===== config.mk =====
export PLATFORM = asap7
export DESIGN_NAME = sync_dp_mem_flat
export DESIGN_NICKNAME = d
export VERILOG_FILES = /design/src/rtl/sync_mem_pkg.sv /design/src/rtl/sync_dp_mem_if.sv /design/src/rtl/sync_dp_mem.sv /design/src/flat_wrapper.sv
export SDC_FILE = /design/constraint.sdc
export NUM_CORES = 1
export LEC_CHECK = 0
export ABC_AREA = 0
export BUFFER_PORTS_ARGS = -buffer_cell BUFx2_ASAP7_75t_R
export CAP_MARGIN = 15
export CORE_MARGIN = 1
export CORE_UTILIZATION = 25
export CORNER = BC
export DETAILED_ROUTE_END_ITERATION = 16
export SYNTH_ARGS = -nofsm -noshare
export SYNTH_HDL_FRONTEND = slang
export SYNTH_SLANG_ARGS = --single-unit
export TNS_END_PERCENT = 5

===== constraint.sdc =====
# times in ps, capacitances in fF
create_clock -name clk -period 237 [get_ports clk]
set_input_delay 11.85 -clock clk [delete_from_list [all_inputs] [get_ports clk]]
set_output_delay 11.85 -clock clk [all_outputs]
set_load 10 [all_outputs]

===== src/rtl/sync_mem_pkg.sv =====
// Shared types and constants for the synchronous memory family.
// Holds the read-during-write policy enum and the byte-lane width.
package sync_mem_pkg;

  typedef enum logic {
    READ_FIRST,
    WRITE_FIRST
  } rw_mode_e;

  localparam int BYTE = 8;

endpackage


===== src/rtl/sync_dp_mem_if.sv =====
// Write/read port bundle of the simple dual-port memory.
// The master drives requests; the slave returns registered read data.
interface sync_dp_mem_if
  import sync_mem_pkg::*;
#(
  parameter int ADDR_WIDTH = 4,
  parameter int WIDTH      = 8
);

  logic                    writeEnable;
  logic [ADDR_WIDTH-1:0]   writeAddress;
  logic [WIDTH-1:0]        writeData;
  logic [WIDTH/BYTE-1:0]   byteEnable;
  logic                    readEnable;
  logic [ADDR_WIDTH-1:0]   readAddress;
  logic [WIDTH-1:0]        readData;
  logic                    readValid;

  modport master (
    output writeEnable, writeAddress, writeData, byteEnable,
    output readEnable, readAddress,
    input  readData, readValid
  );

  modport slave (
    input  writeEnable, writeAddress, writeData, byteEnable,
    input  readEnable, readAddress,
    output readData, readValid
  );

endinterface


===== src/rtl/sync_dp_mem.sv =====
// Simple dual-port synchronous RAM: one byte-masked write port, one read port
// with 1- or 2-cycle fully pipelined latency and a selectable collision policy.
module sync_dp_mem
  import sync_mem_pkg::*;
#(
  parameter int       ADDR_WIDTH   = 4,
  parameter int       WIDTH        = 8,
  parameter int       READ_LATENCY = 1,
  parameter rw_mode_e RW_MODE      = READ_FIRST
) (
  input logic          clk,
  input logic          rstN,
  sync_dp_mem_if.slave bus
);

  localparam int DEPTH  = 2 ** ADDR_WIDTH;
  localparam int NBYTES = WIDTH / BYTE;

  if (READ_LATENCY != 1 && READ_LATENCY != 2) begin : g_bad_latency
    $error("sync_dp_mem: READ_LATENCY must be 1 or 2");
  end
  if (RW_MODE != READ_FIRST && RW_MODE != WRITE_FIRST) begin : g_bad_mode
    $error("sync_dp_mem: RW_MODE must be READ_FIRST or WRITE_FIRST");
  end
  if (WIDTH <= 0 || (WIDTH % BYTE) != 0) begin : g_bad_width
    $error("sync_dp_mem: WIDTH must be a positive multiple of 8");
  end

  logic [WIDTH-1:0] mem [DEPTH];
  logic             wr_en;
  logic [WIDTH-1:0] rd_word;

  // Requests presented while reset is held must not touch the array.
  assign wr_en = bus.writeEnable && rstN;

  // NOTE: the array is deliberately left out of reset so it maps onto block
  // RAM; its contents survive rstN and are undefined after power-up.
  always_ff @(posedge clk) begin
    if (wr_en) begin
      for (int i = 0; i < NBYTES; i++) begin
        if (bus.byteEnable[i]) begin
          mem[bus.writeAddress][i*BYTE +: BYTE] <= bus.writeData[i*BYTE +: BYTE];
        end
      end
    end
  end

  // Stage-1 read word; WRITE_FIRST overlays the bytes being written this cycle.
  always_comb begin
    rd_word = mem[bus.readAddress];
    if (RW_MODE == WRITE_FIRST && wr_en && bus.writeAddress == bus.readAddress) begin
      for (int i = 0; i < NBYTES; i++) begin
        if (bus.byteEnable[i]) begin
          rd_word[i*BYTE +: BYTE] = bus.writeData[i*BYTE +: BYTE];
        end
      end
    end
  end

  if (READ_LATENCY == 1) begin : g_lat1

    // NOTE: sequential state uses non-blocking assignments so every flop
    // samples its inputs from before the edge, independent of block order.
    always_ff @(posedge clk or negedge rstN) begin
      if (!rstN) begin
        bus.readData  <= '0;
        bus.readValid <= 1'b0;
      end else begin
        bus.readValid <= bus.readEnable;
        if (bus.readEnable) begin
          bus.readData <= rd_word;
        end
      end
    end

  end else begin : g_lat2

    logic [WIDTH-1:0] s1_data;
    logic             s1_valid;

    // Capture happens at the accepting edge, so a write one cycle later
    // cannot leak into this result.
    always_ff @(posedge clk) begin
      if (bus.readEnable) begin
        s1_data <= rd_word;
      end
    end

    always_ff @(posedge clk or negedge rstN) begin
      if (!rstN) begin
        s1_valid      <= 1'b0;
        bus.readData  <= '0;
        bus.readValid <= 1'b0;
      end else begin
        s1_valid      <= bus.readEnable;
        bus.readValid <= s1_valid;
        if (s1_valid) begin
          bus.readData <= s1_data;
        end
      end
    end

  end

endmodule


===== src/flat_wrapper.sv =====
// flat-port wrapper written by rule: the top's interface ports become plain ports
module sync_dp_mem_flat import sync_mem_pkg::*;
#(
  parameter int       ADDR_WIDTH   = 4,
  parameter int       WIDTH        = 8,
  parameter int       READ_LATENCY = 1,
  parameter rw_mode_e RW_MODE      = READ_FIRST
)
  (clk, rstN, bus_writeEnable, bus_writeAddress, bus_writeData, bus_byteEnable, bus_readEnable, bus_readAddress, bus_readData, bus_readValid);
  sync_dp_mem_if #(.ADDR_WIDTH(ADDR_WIDTH), .WIDTH(WIDTH)) bus_i ();
  input logic clk;
  input logic rstN;
  input wire logic [$bits(bus_i.writeEnable)-1:0] bus_writeEnable;
  input wire logic [$bits(bus_i.writeAddress)-1:0] bus_writeAddress;
  input wire logic [$bits(bus_i.writeData)-1:0] bus_writeData;
  input wire logic [$bits(bus_i.byteEnable)-1:0] bus_byteEnable;
  input wire logic [$bits(bus_i.readEnable)-1:0] bus_readEnable;
  input wire logic [$bits(bus_i.readAddress)-1:0] bus_readAddress;
  output wire logic [$bits(bus_i.readData)-1:0] bus_readData;
  output wire logic [$bits(bus_i.readValid)-1:0] bus_readValid;
  assign bus_i.writeEnable = bus_writeEnable;
  assign bus_i.writeAddress = bus_writeAddress;
  assign bus_i.writeData = bus_writeData;
  assign bus_i.byteEnable = bus_byteEnable;
  assign bus_i.readEnable = bus_readEnable;
  assign bus_i.readAddress = bus_readAddress;
  assign bus_readData = bus_i.readData;
  assign bus_readValid = bus_i.readValid;
  sync_dp_mem #(.ADDR_WIDTH(ADDR_WIDTH), .WIDTH(WIDTH), .READ_LATENCY(READ_LATENCY), .RW_MODE(RW_MODE)) u_core (.clk(clk), .rstN(rstN), .bus(bus_i));
endmodule

== Word-level counts from Yosys, hierarchy flattened ==
Memory sizes are Yosys's and may differ from the RTL's. A register that Yosys moved wholly into a read port is not among the register bits.
Index checks and enable logic that the tools add are counted.
Widths: inputs -> output; s select.

* Register bits after elaboration: 1
* Memory bits (writable): 128
* Input port bits: 21
* Output and inout bits: 9
* Word-level logic and storage cells: 7
* Memories: 1

* Muxes and demuxes: 3
* Reductions and logical operators: 2

{| class="wikitable"
|+ Memories
! name !! depth !! width !! rd ports !! clocked after Yosys merged registers in !! write ports !! line !! source
|-
| u_core.mem || 16 || 8 || 1 || 1 || 1 || sync_dp_mem.sv:29 || <nowiki>logic [WIDTH-1:0] mem [DEPTH];</nowiki>
|}

{| class="wikitable"
|+ Operators by type and width
! kind !! number
|-
| $mux 1 || 3
|-
| $logic_and 1x1->1 || 1
|-
| $logic_not 1->1 || 1
|}

== Logic depth before layout (Yosys ltp) ==
Gate-level depths: netlist (run 1).

* Depth in word-level cells: 3
* Depth in mapped cells: 7
* Depth with buffers taken out: 5

== Worst setup path before layout (run 1) ==
Ideal clock, no wire load.

* Kind: input -> register
* From: input port bus_writeAddress[0]
* To: memory u_core.mem[10][5]
* Setup time: 15.1 ps
* Data arrival time: 138.9 ps
* Required time: 221.9 ps
* Setup slack: 83.0 ps
* Stages on the path: 7
* Path through: BUFx2 > INVx1 > AND2x2 > NAND2x1 > BUFx3 > NAND2x1 > OA21x2

{| class="wikitable"
|+ RTL lines
! what !! line !! source
|-
| start: declaration || flat_wrapper.sv:14 || <nowiki>input wire logic [$bits(bus_i.writeAddress)-1:0] bus_writeAddress;</nowiki>
|-
| end: declaration || sync_dp_mem.sv:29 ||
|}

No word-level cell before the write port.

== Worst setup path after layout (run 1) ==
* From: register u_core.bus.readData[5] (netlist name)
* To: output port bus_readData[5]

{| class="wikitable"
|+ RTL lines
! what !! line !! source
|-
| end: declaration || flat_wrapper.sv:19 || <nowiki>output wire logic [$bits(bus_i.readData)-1:0] bus_readData;</nowiki>
|}

No word-level cell between the ends.

==> results of run 1 <==
## final cells by class
class	instances	area share
Multi-Input combinational cell	459	0.428
Clock inverter	9	0.0123
Sequential cell	137	0.394
Tap cell	142	0.0401
Clock buffer	23	0.0470
Tie cell	9	0.00381
Inverter	56	0.0253
Timing Repair Buffer	68	0.0498
## synth_stat cells, types with 2 or more instances
| cell | count | share of area |
|---|---|---|
| AO221x1 | 2 | 0.0031 |
| AO33x2 | 10 | 0.016 |
| BUFx4f | 7 | 0.0087 |
| BUFx3 | 18 | 0.017 |
| AND2x4 | 3 | 0.0047 |
| NAND2x2 | 2 | 0.0031 |
| NAND2x1 | 134 | 0.13 |
| OA21x2 | 65 | 0.071 |
| AND3x1 | 6 | 0.0056 |
| AND5x1 | 2 | 0.0025 |
| INVx5 | 2 | 0.0022 |
| BUFx2 | 20 | 0.016 |
| DFFHQNx1 | 128 | 0.40 |
| OR4x1 | 13 | 0.014 |
| OR3x1 | 6 | 0.0056 |
| OA211x2 | 41 | 0.051 |
| INVx1 | 53 | 0.025 |
| BUFx6f | 6 | 0.0094 |
| AND2x2 | 16 | 0.015 |
| OAI22x1 | 2 | 0.0031 |
| NOR2x1 | 65 | 0.061 |
| BUFx12f | 4 | 0.011 |
| AO21x1 | 85 | 0.080 |
| DFFASRHQNx1 | 9 | 0.036 |
## worst max-delay path, delay by kind of cell, from the launching register on
kind / cells / cell delay (ps)
buffers and inverters: 2 / 36
DFF: 1 / 49
## per-stage QoR
step	hold WS, ps	instance area [µm²]
global route	3.39	103
detailed placement	35.9	95.0
finish	5.07	103
CTS	0.242	103
global placement	35.8	95.0
floorplan	-5.05	93.8
## flip-flops by register name, summed over array words and instances, names as in the netlist
name / count
u_core.bus.readValid: 1
u_core.mem: 128
u_core.bus.readData: 8
## power breakdown
part	leakage, nW	switching, mW	internal, mW
Sequential	18.9	0.112	1.11
Clock	5.32	0.389	0.603
Combinational	38.2	0.221	0.286
Total	62.5	0.722	2.00
## metal layers
metal,share of wire,global-route usage
M2,0.45,0.130
M3,0.46,0.0984
M4,0.072,0.0139
M5,0.017,0.0144
M6,0,0
M7,0,0
## how the worst max path moves through the flow
stage | depth (start not counted) | slack [ps] | from | end
final | 2 | 76 | u_core.bus.readData[5] | bus_readData[5]
after global routing | 2 | 70 | u_core.bus.readData[5] | bus_readData[5]
after CTS | 2 | 73 | u_core.bus.readData[5] | bus_readData[5]
after detailed placement | 6 | 48 | rstN | u_core.mem[0][4]
after global placement | 6 | 49 | rstN | u_core.mem[1][2]
after floorplan | 7 | 83 | bus_writeAddress[0] | u_core.mem[10][5]
## timing repair
| item | CTS | global route |
|---|---|---|
| hold endpoints to repair | 146 | 1 |
| endpoints found under the setup margin | 0 | 0 |
| hold buffers | 29 | 1 |
## logic make-up (layout without fill, tap and decap cells)
logic type / after synthesis / count (layout)
buffers and inverters: 112 / 156
flip-flops: 137 / 137
other: 1 / 9
AND/OR/NAND/NOR: 251 / 251
AO/OA/AOI/OAI: 208 / 208
==> impl_metrics.toml, run 1 <==
[critical_path]
r2r_slack_ps = 79
crit_path_end_kind = "output port"
r2r_end = "u_core.bus.readData[6]"
timing.rr.start = "u_core.mem[15][6]"
crit_chain = "INVx1 -> BUFx2"
cp-start-kind = "register"
arrival_ps = 149
critPathMaxStageDelay_ps = 49
crit_path_top_delay_cell = "DFFASRHQNx1"
reg2reg_depth = 6
cp_data_required_time_ps = 225
crit_type = "reg -> out"
critPathMaxFanout = 2

[cts]
cts_tree = "done"
clk_latency_ps = 63
clockRootBuffer = "BUFx4"
cts-resized-gates = 0
cts_buffers = 17
clk_pin_slew_worst_paths_ps = 12
cts_setup_buffers = 0
clk_path_buf_depth = 2
clock_sinks = 137
htreeDepth = 4

[place]
dp_hpwl_um = 1270
place_ws_ps = 47.6
gp_congestion = 0.542
port_buffers = 29
dp_cells = 841

[floorplan]
coreArea_um2 = 370
die_x_um = 21.3
start_util = 0.253
io_pins = 30
die_h_um = 21.3
fp-row-count = 71
die_area_um2 = 455

[layout]
syn_to_final_growth_pct = 10.6
final_common_cell = "NAND2x1"
finalNonFillerCells = 903
n_fill_cell = 1649
layout.nets = 769
final_core_util = 0.280
multi_input_area_um2 = 44.2
drive_gt1_frac = 0.322
register_area_um2 = 40.7
final_cell_mix = "NAND2x1, DFFHQNx1, AO21x1"
num_antenna_cells = 0

[synth]
ys.flop_type = "DFFHQNx1"
synth_cell_types = 34
synth_cells = 709
synth_xor_area_frac = 0
yosys_warnings = 1
synth-seq-cells = 137
syn_area_per_cell_um2 = 0.132
ys_seq_area_frac = 0.436
synth-compound-area-share = 0.229
synth_comb_area_leader = "simple AND/OR/NAND/NOR gates"
syn-cell-area_um2 = 93.5
yosys.area_share.adder = 0
async_flop_share = 0.0657
synth_simple_gate_area_frac = 0.244

[timing]
setup_viol = 0
finalWorstPathRequiredPeriod_ps = 161
skew_ps = 4.08
slew_violations = 0
fin_setup_tns_ps = 0
fmax_mhz = 6230
min_period_over_period = 0.677
layout_setup_ws_ps = 76.5
maxSlewHeadroom = 0.604
rsz0062_at_grt = "false"
tightestPinTransition_ps = 127
hold_viol = 0

[hold_path]
hp-start = "bus_writeAddress[1]"
min_path_cells = 4
min_to = "u_core.mem[6][7]"
hp-class = "in -> reg"

[routing]
vias_per_cell = 6.76
routed_wl_um = 1950
dr_wl_m4_um = 140
vias = 6104
ant_nets = 0
wl_m3_um = 891
wl_per_cell_um = 2.16
wl_m2_um = 877
drcViolationCount = 0
drt_iter0_markers = 176
firstDrtPassIters = 4

[pwr]
power_mw = 2.72
cellPowerDensity_nw_per_um2 = 26300
vdd_ir_drop_max_mv = 6.20
leakage_nw = 62.5

[flow_run]
cap_violations = 0

[global_route]
gr-total-overflow = 0
grt_usage = 0.0525
grt_first_pass_wirelength_um = 2970
grt_start_max_net_pins = 49
grt_pass1_vias = 5454

[status]
status = "finished clean"
Power figures use the tool's default switching activity.
==> inputs of run 2 (changes only) <==
--- a/config.mk
+++ b/config.mk
@@ -5,7 +5,7 @@
 export SDC_FILE = /design/constraint.sdc
 export NUM_CORES = 1
 export LEC_CHECK = 0
-export ABC_AREA = 0
+export ABC_AREA = 1
 export BUFFER_PORTS_ARGS = -buffer_cell BUFx2_ASAP7_75t_R
 export CAP_MARGIN = 15
 export CORE_MARGIN = 1
==> constraint.sdc (replaced) <==
# times in ps, capacitances in fF
create_clock -name clk -period 146 [get_ports clk]
set_input_delay 7.3 -clock clk [delete_from_list [all_inputs] [get_ports clk]]
set_output_delay 7.3 -clock clk [all_outputs]
set_load 10 [all_outputs]
==> run 2 against run 1 <==
Compared with the run above:
- combinational power up 71%
- non-clock buffer count up 28
- count of clock-buffer cells in the layout up 1
- routed wire length up 6.1%
- area after synthesis up 10%
- final cell count up 12%
- critical path type unchanged
- largest cell class unchanged
==> impl_metrics.toml, run 2 <==
[critical_path]
arrival_ps = 135
cp_data_required_time_ps = 139
cp-start-kind = "register"
crit_family = "flip-flops"
critPathMaxFanout = 2
crit_path_end_kind = "output port"
critPathMaxStageDelay_ps = 42
crit_chain = "INVx2 -> BUFx6f"
cp.buffers_inverters = 2
crit_path_top_delay_cell = "DFFASRHQNx1"
crit_type = "reg -> out"

[cts]
clock_sinks = 137
cts_tree = "done"
htreeDepth = 4
clk_path_buf_depth = 2
clockRootBuffer = "BUFx4"
clk_pin_slew_worst_paths_ps = 12
clk_latency_ps = 64
cts_buffers = 17

[timing]
maxSlewHeadroom = 0.721
skew_ps = 4.73
setup_viol = 0
finalWorstPathRequiredPeriod_ps = 142
fmax_mhz = 7030
tightestPinTransition_ps = 89.3
min_period_over_period = 0.974
whs_ps = 3.33
slew_violations = 0
hold_viol = 0
rsz0062_at_grt = "true"
layout_setup_ws_ps = 3.73

[routing]
vias = 6574
drt_iter0_markers = 83
wl_m2_um = 933
dr_wl_m4_um = 108
vias_per_cell = 6.51
drcViolationCount = 0
ant_nets = 0
wl_per_cell_um = 2.04
routed_wl_um = 2070
firstDrtPassIters = 4
wl_m3_um = 975

[synth]
yosys.area.top_type = "DFFHQNx1"
yosysTopAreaCellShare = 0.363
ys_seq_area_frac = 0.396
yosys_warnings = 1
synth-seq-cells = 137
syn-cell-area_um2 = 103
synth.most_common_cell = "NAND2x1"
ys.flop_type = "DFFHQNx1"
async_flop_share = 0.0657
syn_area_per_cell_um2 = 0.133
synth_cell_types = 23
synth_cells = 776
synthTopCellsByCount = "NAND2x1, DFFHQNx1, OA21x2, INVx1, AOI21x1"
yosys-top-cells-area = "DFFHQNx1, NAND2x1, OA21x2, AOI21x1, OAI21x1"

[global_route]
gr-total-overflow = 0
grt_start_max_net_pins = 25
grt_first_pass_wirelength_um = 3200
grt_usage = 0.0513
grt_pass1_vias = 5850

[pwr]
power_mw = 4.49
leakage_nw = 71.3
vdd_ir_drop_max_mv = 11.6
cellPowerDensity_nw_per_um2 = 38300

[layout]
final_cell_mix = "NAND2x1, DFFHQNx1, OA21x2"
reg.largest.list = "u_core.mem x128, u_core.bus.readData x8, u_core.bus.readValid x1"
drive_gt1_frac = 0.356
design_area_um2 = 117
top_register = "u_core.mem"
layout.nets = 870
num_antenna_cells = 0
final_core_util = 0.290
final_common_cell = "NAND2x1"
syn_to_final_growth_pct = 14.0
largest_reg_flops = 128

[floorplan]
die_h_um = 22.3
fp-row-count = 74
die_x_um = 22.3
coreArea_um2 = 405
io_pins = 30
start_util = 0.254
die_area_um2 = 497

[place]
port_buffers = 29
place_ws_ps = -8.00
dp_hpwl_um = 1460
place_area_um2 = 107
gp_congestion = 0.542

[status]
status = "finished clean"

[hold_path]
hp-class = "in -> reg"

[flow_run]
cap_violations = 0
[run 2: changes by cell type after synthesis, sizes merged, moves of 41 or more]
cell,previous run,this run
AO21,85,9
AOI21,0,75
NAND2,136,178
OA21,65,126
OA211,41,0
OAI21,1,44
[run 2: final cells by class]
class	count	area [µm²]
multi-input combinational	509	52.9
fill	1800	287
tie	9	0.394
clock inverter	8	0.962
tap	148	4.32
sequential	137	40.7
clock buffer	24	5.58
inverter	79	3.63
timing repair buffer	96	8.81
[run 2: per-layer routing]
| layer | GRT usage | share of wire | up-vias |
|---|---|---|---|
| M3 | 0.0984 | 0.47 | 222 |
| M4 | 0.0115 | 0.052 | 29 |
| M5 | 0.0144 | 0.023 | 0 |
| M1 | - | - | 2637 |
| M6 | 0 | 0 | 0 |
| M2 | 0.125 | 0.45 | 3686 |
| M7 | 0 | 0 | - |
[run 2: final timing paths]
check,startpoint,end,slack [ps],cells after the start
min,bus_readAddress[1],u_core.bus.readData[0],3,6
max,u_core.bus.readData[6],bus_readData[6],4,2
min in group asynchronous,rstN,u_core.bus.readValid,5,6
max in group asynchronous,rstN,u_core.bus.readData[6],124,6
max reg2reg,u_core.mem[11][3],u_core.bus.readData[3],12,7
min reg2reg,u_core.mem[1][5],u_core.mem[1][5],45,2
[run 2: timing repair]
item	in CTS	in global routing
resized for setup	24	9
hold buffers	35	1
gates cloned	0	0
setup buffers	0	1
setup endpoints to repair	8	9
endpoints found under the hold margin	146	1
[run 2: power breakdown]
part,leakage (nW),internal [mW],switching [mW]
logic,46.9,0.436,0.431
clock network,6.02,1.13,0.641
registers,18.3,1.71,0.141
total,71.3,3.28,1.21
[run 2: logic make-up after synthesis]
group / Yosys count / synth area share
AO/OA/AOI/OAI: 270 / 0.295
AND/OR/NAND/NOR: 239 / 0.219
flip-flops: 137 / 0.396
buffers and inverters: 129 / 0.0896
other: 1 / 0.000425
[run 2: worst min-delay path, delay by kind of cell]
family          cells  cell delay [ps]
buf+inv             2               36
compound gates      4               32
[run 2: per-stage QoR]
stage | setup TNS, ps | instances
floorplan | 0 | 784
finish | 0 | 1010
global placement | -170 | 941
global route | -12.0 | 1010
detailed placement | -156 | 941
CTS | 0 | 1008
==> inputs of run 3 (changes only) <==
--- a/config.mk
+++ b/config.mk
@@ -8,10 +8,12 @@
 export ABC_AREA = 1
 export BUFFER_PORTS_ARGS = -buffer_cell BUFx2_ASAP7_75t_R
 export CAP_MARGIN = 15
+export CORE_ASPECT_RATIO = 0.5
 export CORE_MARGIN = 1
 export CORE_UTILIZATION = 25
 export CORNER = BC
 export DETAILED_ROUTE_END_ITERATION = 16
+export GPL_TIMING_DRIVEN = 0
 export SYNTH_ARGS = -nofsm -noshare
 export SYNTH_HDL_FRONTEND = slang
 export SYNTH_SLANG_ARGS = --single-unit
==> run 3 against run 2 <==
Compared with the run above:
- register-to-register slack about the same
- die area up 0.99%
- critical path depth did not move
- routed wire length grew 16%
- clock power is 16% higher
- hold slack improved by 1.2 ps
- count of clock-buffer cells in the layout is the same
- final area rose by 2.6%
- critical path type unchanged
- largest power group is now the clock network
==> impl_metrics.toml, run 3 (synthesis results as in run 2) <==
[global_route]
grt_pass1_vias = 6496
gr-total-overflow = 0
grt_first_pass_wirelength_um = 3670
grt_start_max_net_pins = 17
grt_usage = 0.0604

[routing]
drcViolationCount = 0
ant_nets = 0
wl_per_cell_um = 2.35
vias = 6856
drt_iter0_markers = 65
vias_per_cell = 6.70
routed_wl_um = 2400
firstDrtPassIters = 3

[critical_path]
cp-start-kind = "register"
critPathMaxStageDelay_ps = 39
crit_chain = "INVx1 -> BUFx4f"
critPathMaxFanout = 2
crit_type = "reg -> out"
arrival_ps = 134
crit_family = "flip-flops"
cp_data_required_time_ps = 139
cp.buffers_inverters = 2
crit_path_top_delay_cell = "DFFASRHQNx1"
crit_path_end_kind = "output port"

[cts]
clk_pin_slew_worst_paths_ps = 9
clockRootBuffer = "BUFx8"
cts_tree = "done"
clk_path_buf_depth = 2
clk_latency_ps = 60
clock_sinks = 137
cts_buffers = 17
htreeDepth = 4

[pwr]
p_int_mw = 3.50
p_comb_frac = 0.183
cellPowerDensity_nw_per_um2 = 39700
vdd_ir_drop_max_mv = 13.0
p_sw_mw = 1.28
p_sw_frac = 0.268
power_mw = 4.78
leakage_nw = 77.4
p_seq_frac = 0.389
pwr-share-clk = 0.428

[place]
dp_hpwl_um = 1710
port_buffers = 26
place_ws_ps = -29.9
place_area_um2 = 109
gp_congestion = 0.559

[timing]
fmax_mhz = 7070
tightestPinTransition_ps = 71.4
finalWorstPathRequiredPeriod_ps = 141
hold_viol = 0
setup_viol = 0
rsz0062_at_grt = "false"
skew_ps = 5.46
slew_violations = 0
layout_setup_ws_ps = 4.51
whs_ps = 4.51
min_period_over_period = 0.969
maxSlewHeadroom = 0.777

[layout]
layout.nets = 900
largest_reg_flops = 128
drive_gt1_frac = 0.370
num_antenna_cells = 0
final_common_cell = "NAND2x1"
syn_to_final_growth_pct = 17.0
design_area_um2 = 120
reg.largest.list = "u_core.mem x128, u_core.bus.readData x8, u_core.bus.readValid x1"
top_register = "u_core.mem"
final_cell_mix = "NAND2x1, DFFHQNx1, OA21x2"

[status]
status = "finished clean"

[floorplan]
fp-row-count = 52
die_h_um = 16.3
io_pins = 30
die_x_um = 30.7
start_util = 0.256
die_area_um2 = 502
coreArea_um2 = 402

[hold_path]
hp-class = "in -> reg"

[flow_run]
cap_violations = 0
[run 3: changes by cell type in the layout (fill, tap and decap cells not counted), moves of 2 or more]
cell / before / now
BUFx2: 56 / 87
BUFx16f: 0 / 16
BUFx3: 19 / 13
BUFx6f: 21 / 17
BUFx4f: 2 / 10
INVx2: 10 / 2
INVx6: 3 / 1
BUFx10: 16 / 0
INVx3: 3 / 7
BUFx12f: 0 / 3
BUFx24: 4 / 2
INVx1: 69 / 76
[run 3: worst paths after layout]
check | slack (ps) | depth (start not counted) | start | end
setup reg to reg | 13 | 7 | u_core.mem[11][7] | u_core.bus.readData[7]
hold / removal | 5 | 4 | bus_writeAddress[1] | u_core.mem[7][0]
setup / recovery | 5 | 2 | u_core.bus.readData[6] | bus_readData[6]
hold reg to reg | 44 | 2 | u_core.mem[1][5] | u_core.mem[1][5]
max in group asynchronous | 120 | 6 | rstN | u_core.bus.readData[5]
min in group asynchronous | 7 | 6 | rstN | u_core.bus.readData[0]
[run 3: final cells by class]
type                    instances  area (µm²)
clock buffers                  24        6.79
fillers                      1756         282
multi-input cells             509        52.9
repair buffers                 76        5.83
clock inverters                 8       0.656
tie cells                       9       0.394
plain buffers                  50        5.70
inverters                      79        3.51
well taps                     131        3.82
flip-flops and latches        137        40.7
[run 3: per-stage QoR]
step	std cells	utilization	setup TNS [ps]
floorplan	784	-	0
global placement	941	0.271	-2232
detailed placement	941	0.271	-2317
CTS	1023	0.299	0
global route	1023	0.299	0
finish	1023	0.299	0
[run 3: metal layers]
| layer | track usage | routed length, µm | vias up |
|---|---|---|---|
| M5 | 0.0137 | 54 | 0 |
| M3 | 0.122 | 1170 | 269 |
| M2 | 0.142 | 1010 | 3834 |
| M4 | 0.0150 | 171 | 56 |
| M7 | 0 | 0 | - |
| M6 | 0 | 0 | 0 |
| M1 | - | - | 2697 |
[run 3: power groups by stage]
stage,logic (mW),registers (mW),clock network [mW]
floorplan,0.723,1.89,0
detailed placement,0.831,1.90,0
finish,0.876,1.86,2.05
global route,0.916,1.87,2.10
global placement,0.825,1.90,0
CTS,0.874,1.86,2.06
[run 3: worst reg2reg max path, stage by stage (launching register included)]
cell and delay (ps):
DFFHQNx1 40, INVx1 11, AOI21x1 9, NAND2x1 12, NAND2x1 11, AOI21x1 12, AOI21x1 9, AOI21x1 11
[run 3: what timing repair did]
action | in CTS | in global routing
hold endpoints to repair | 78 | 0
resized for setup | 8 | 6
setup buffers | 0 | 0
hold buffers | 50 | 0
endpoints found under the setup margin | 8 | 5
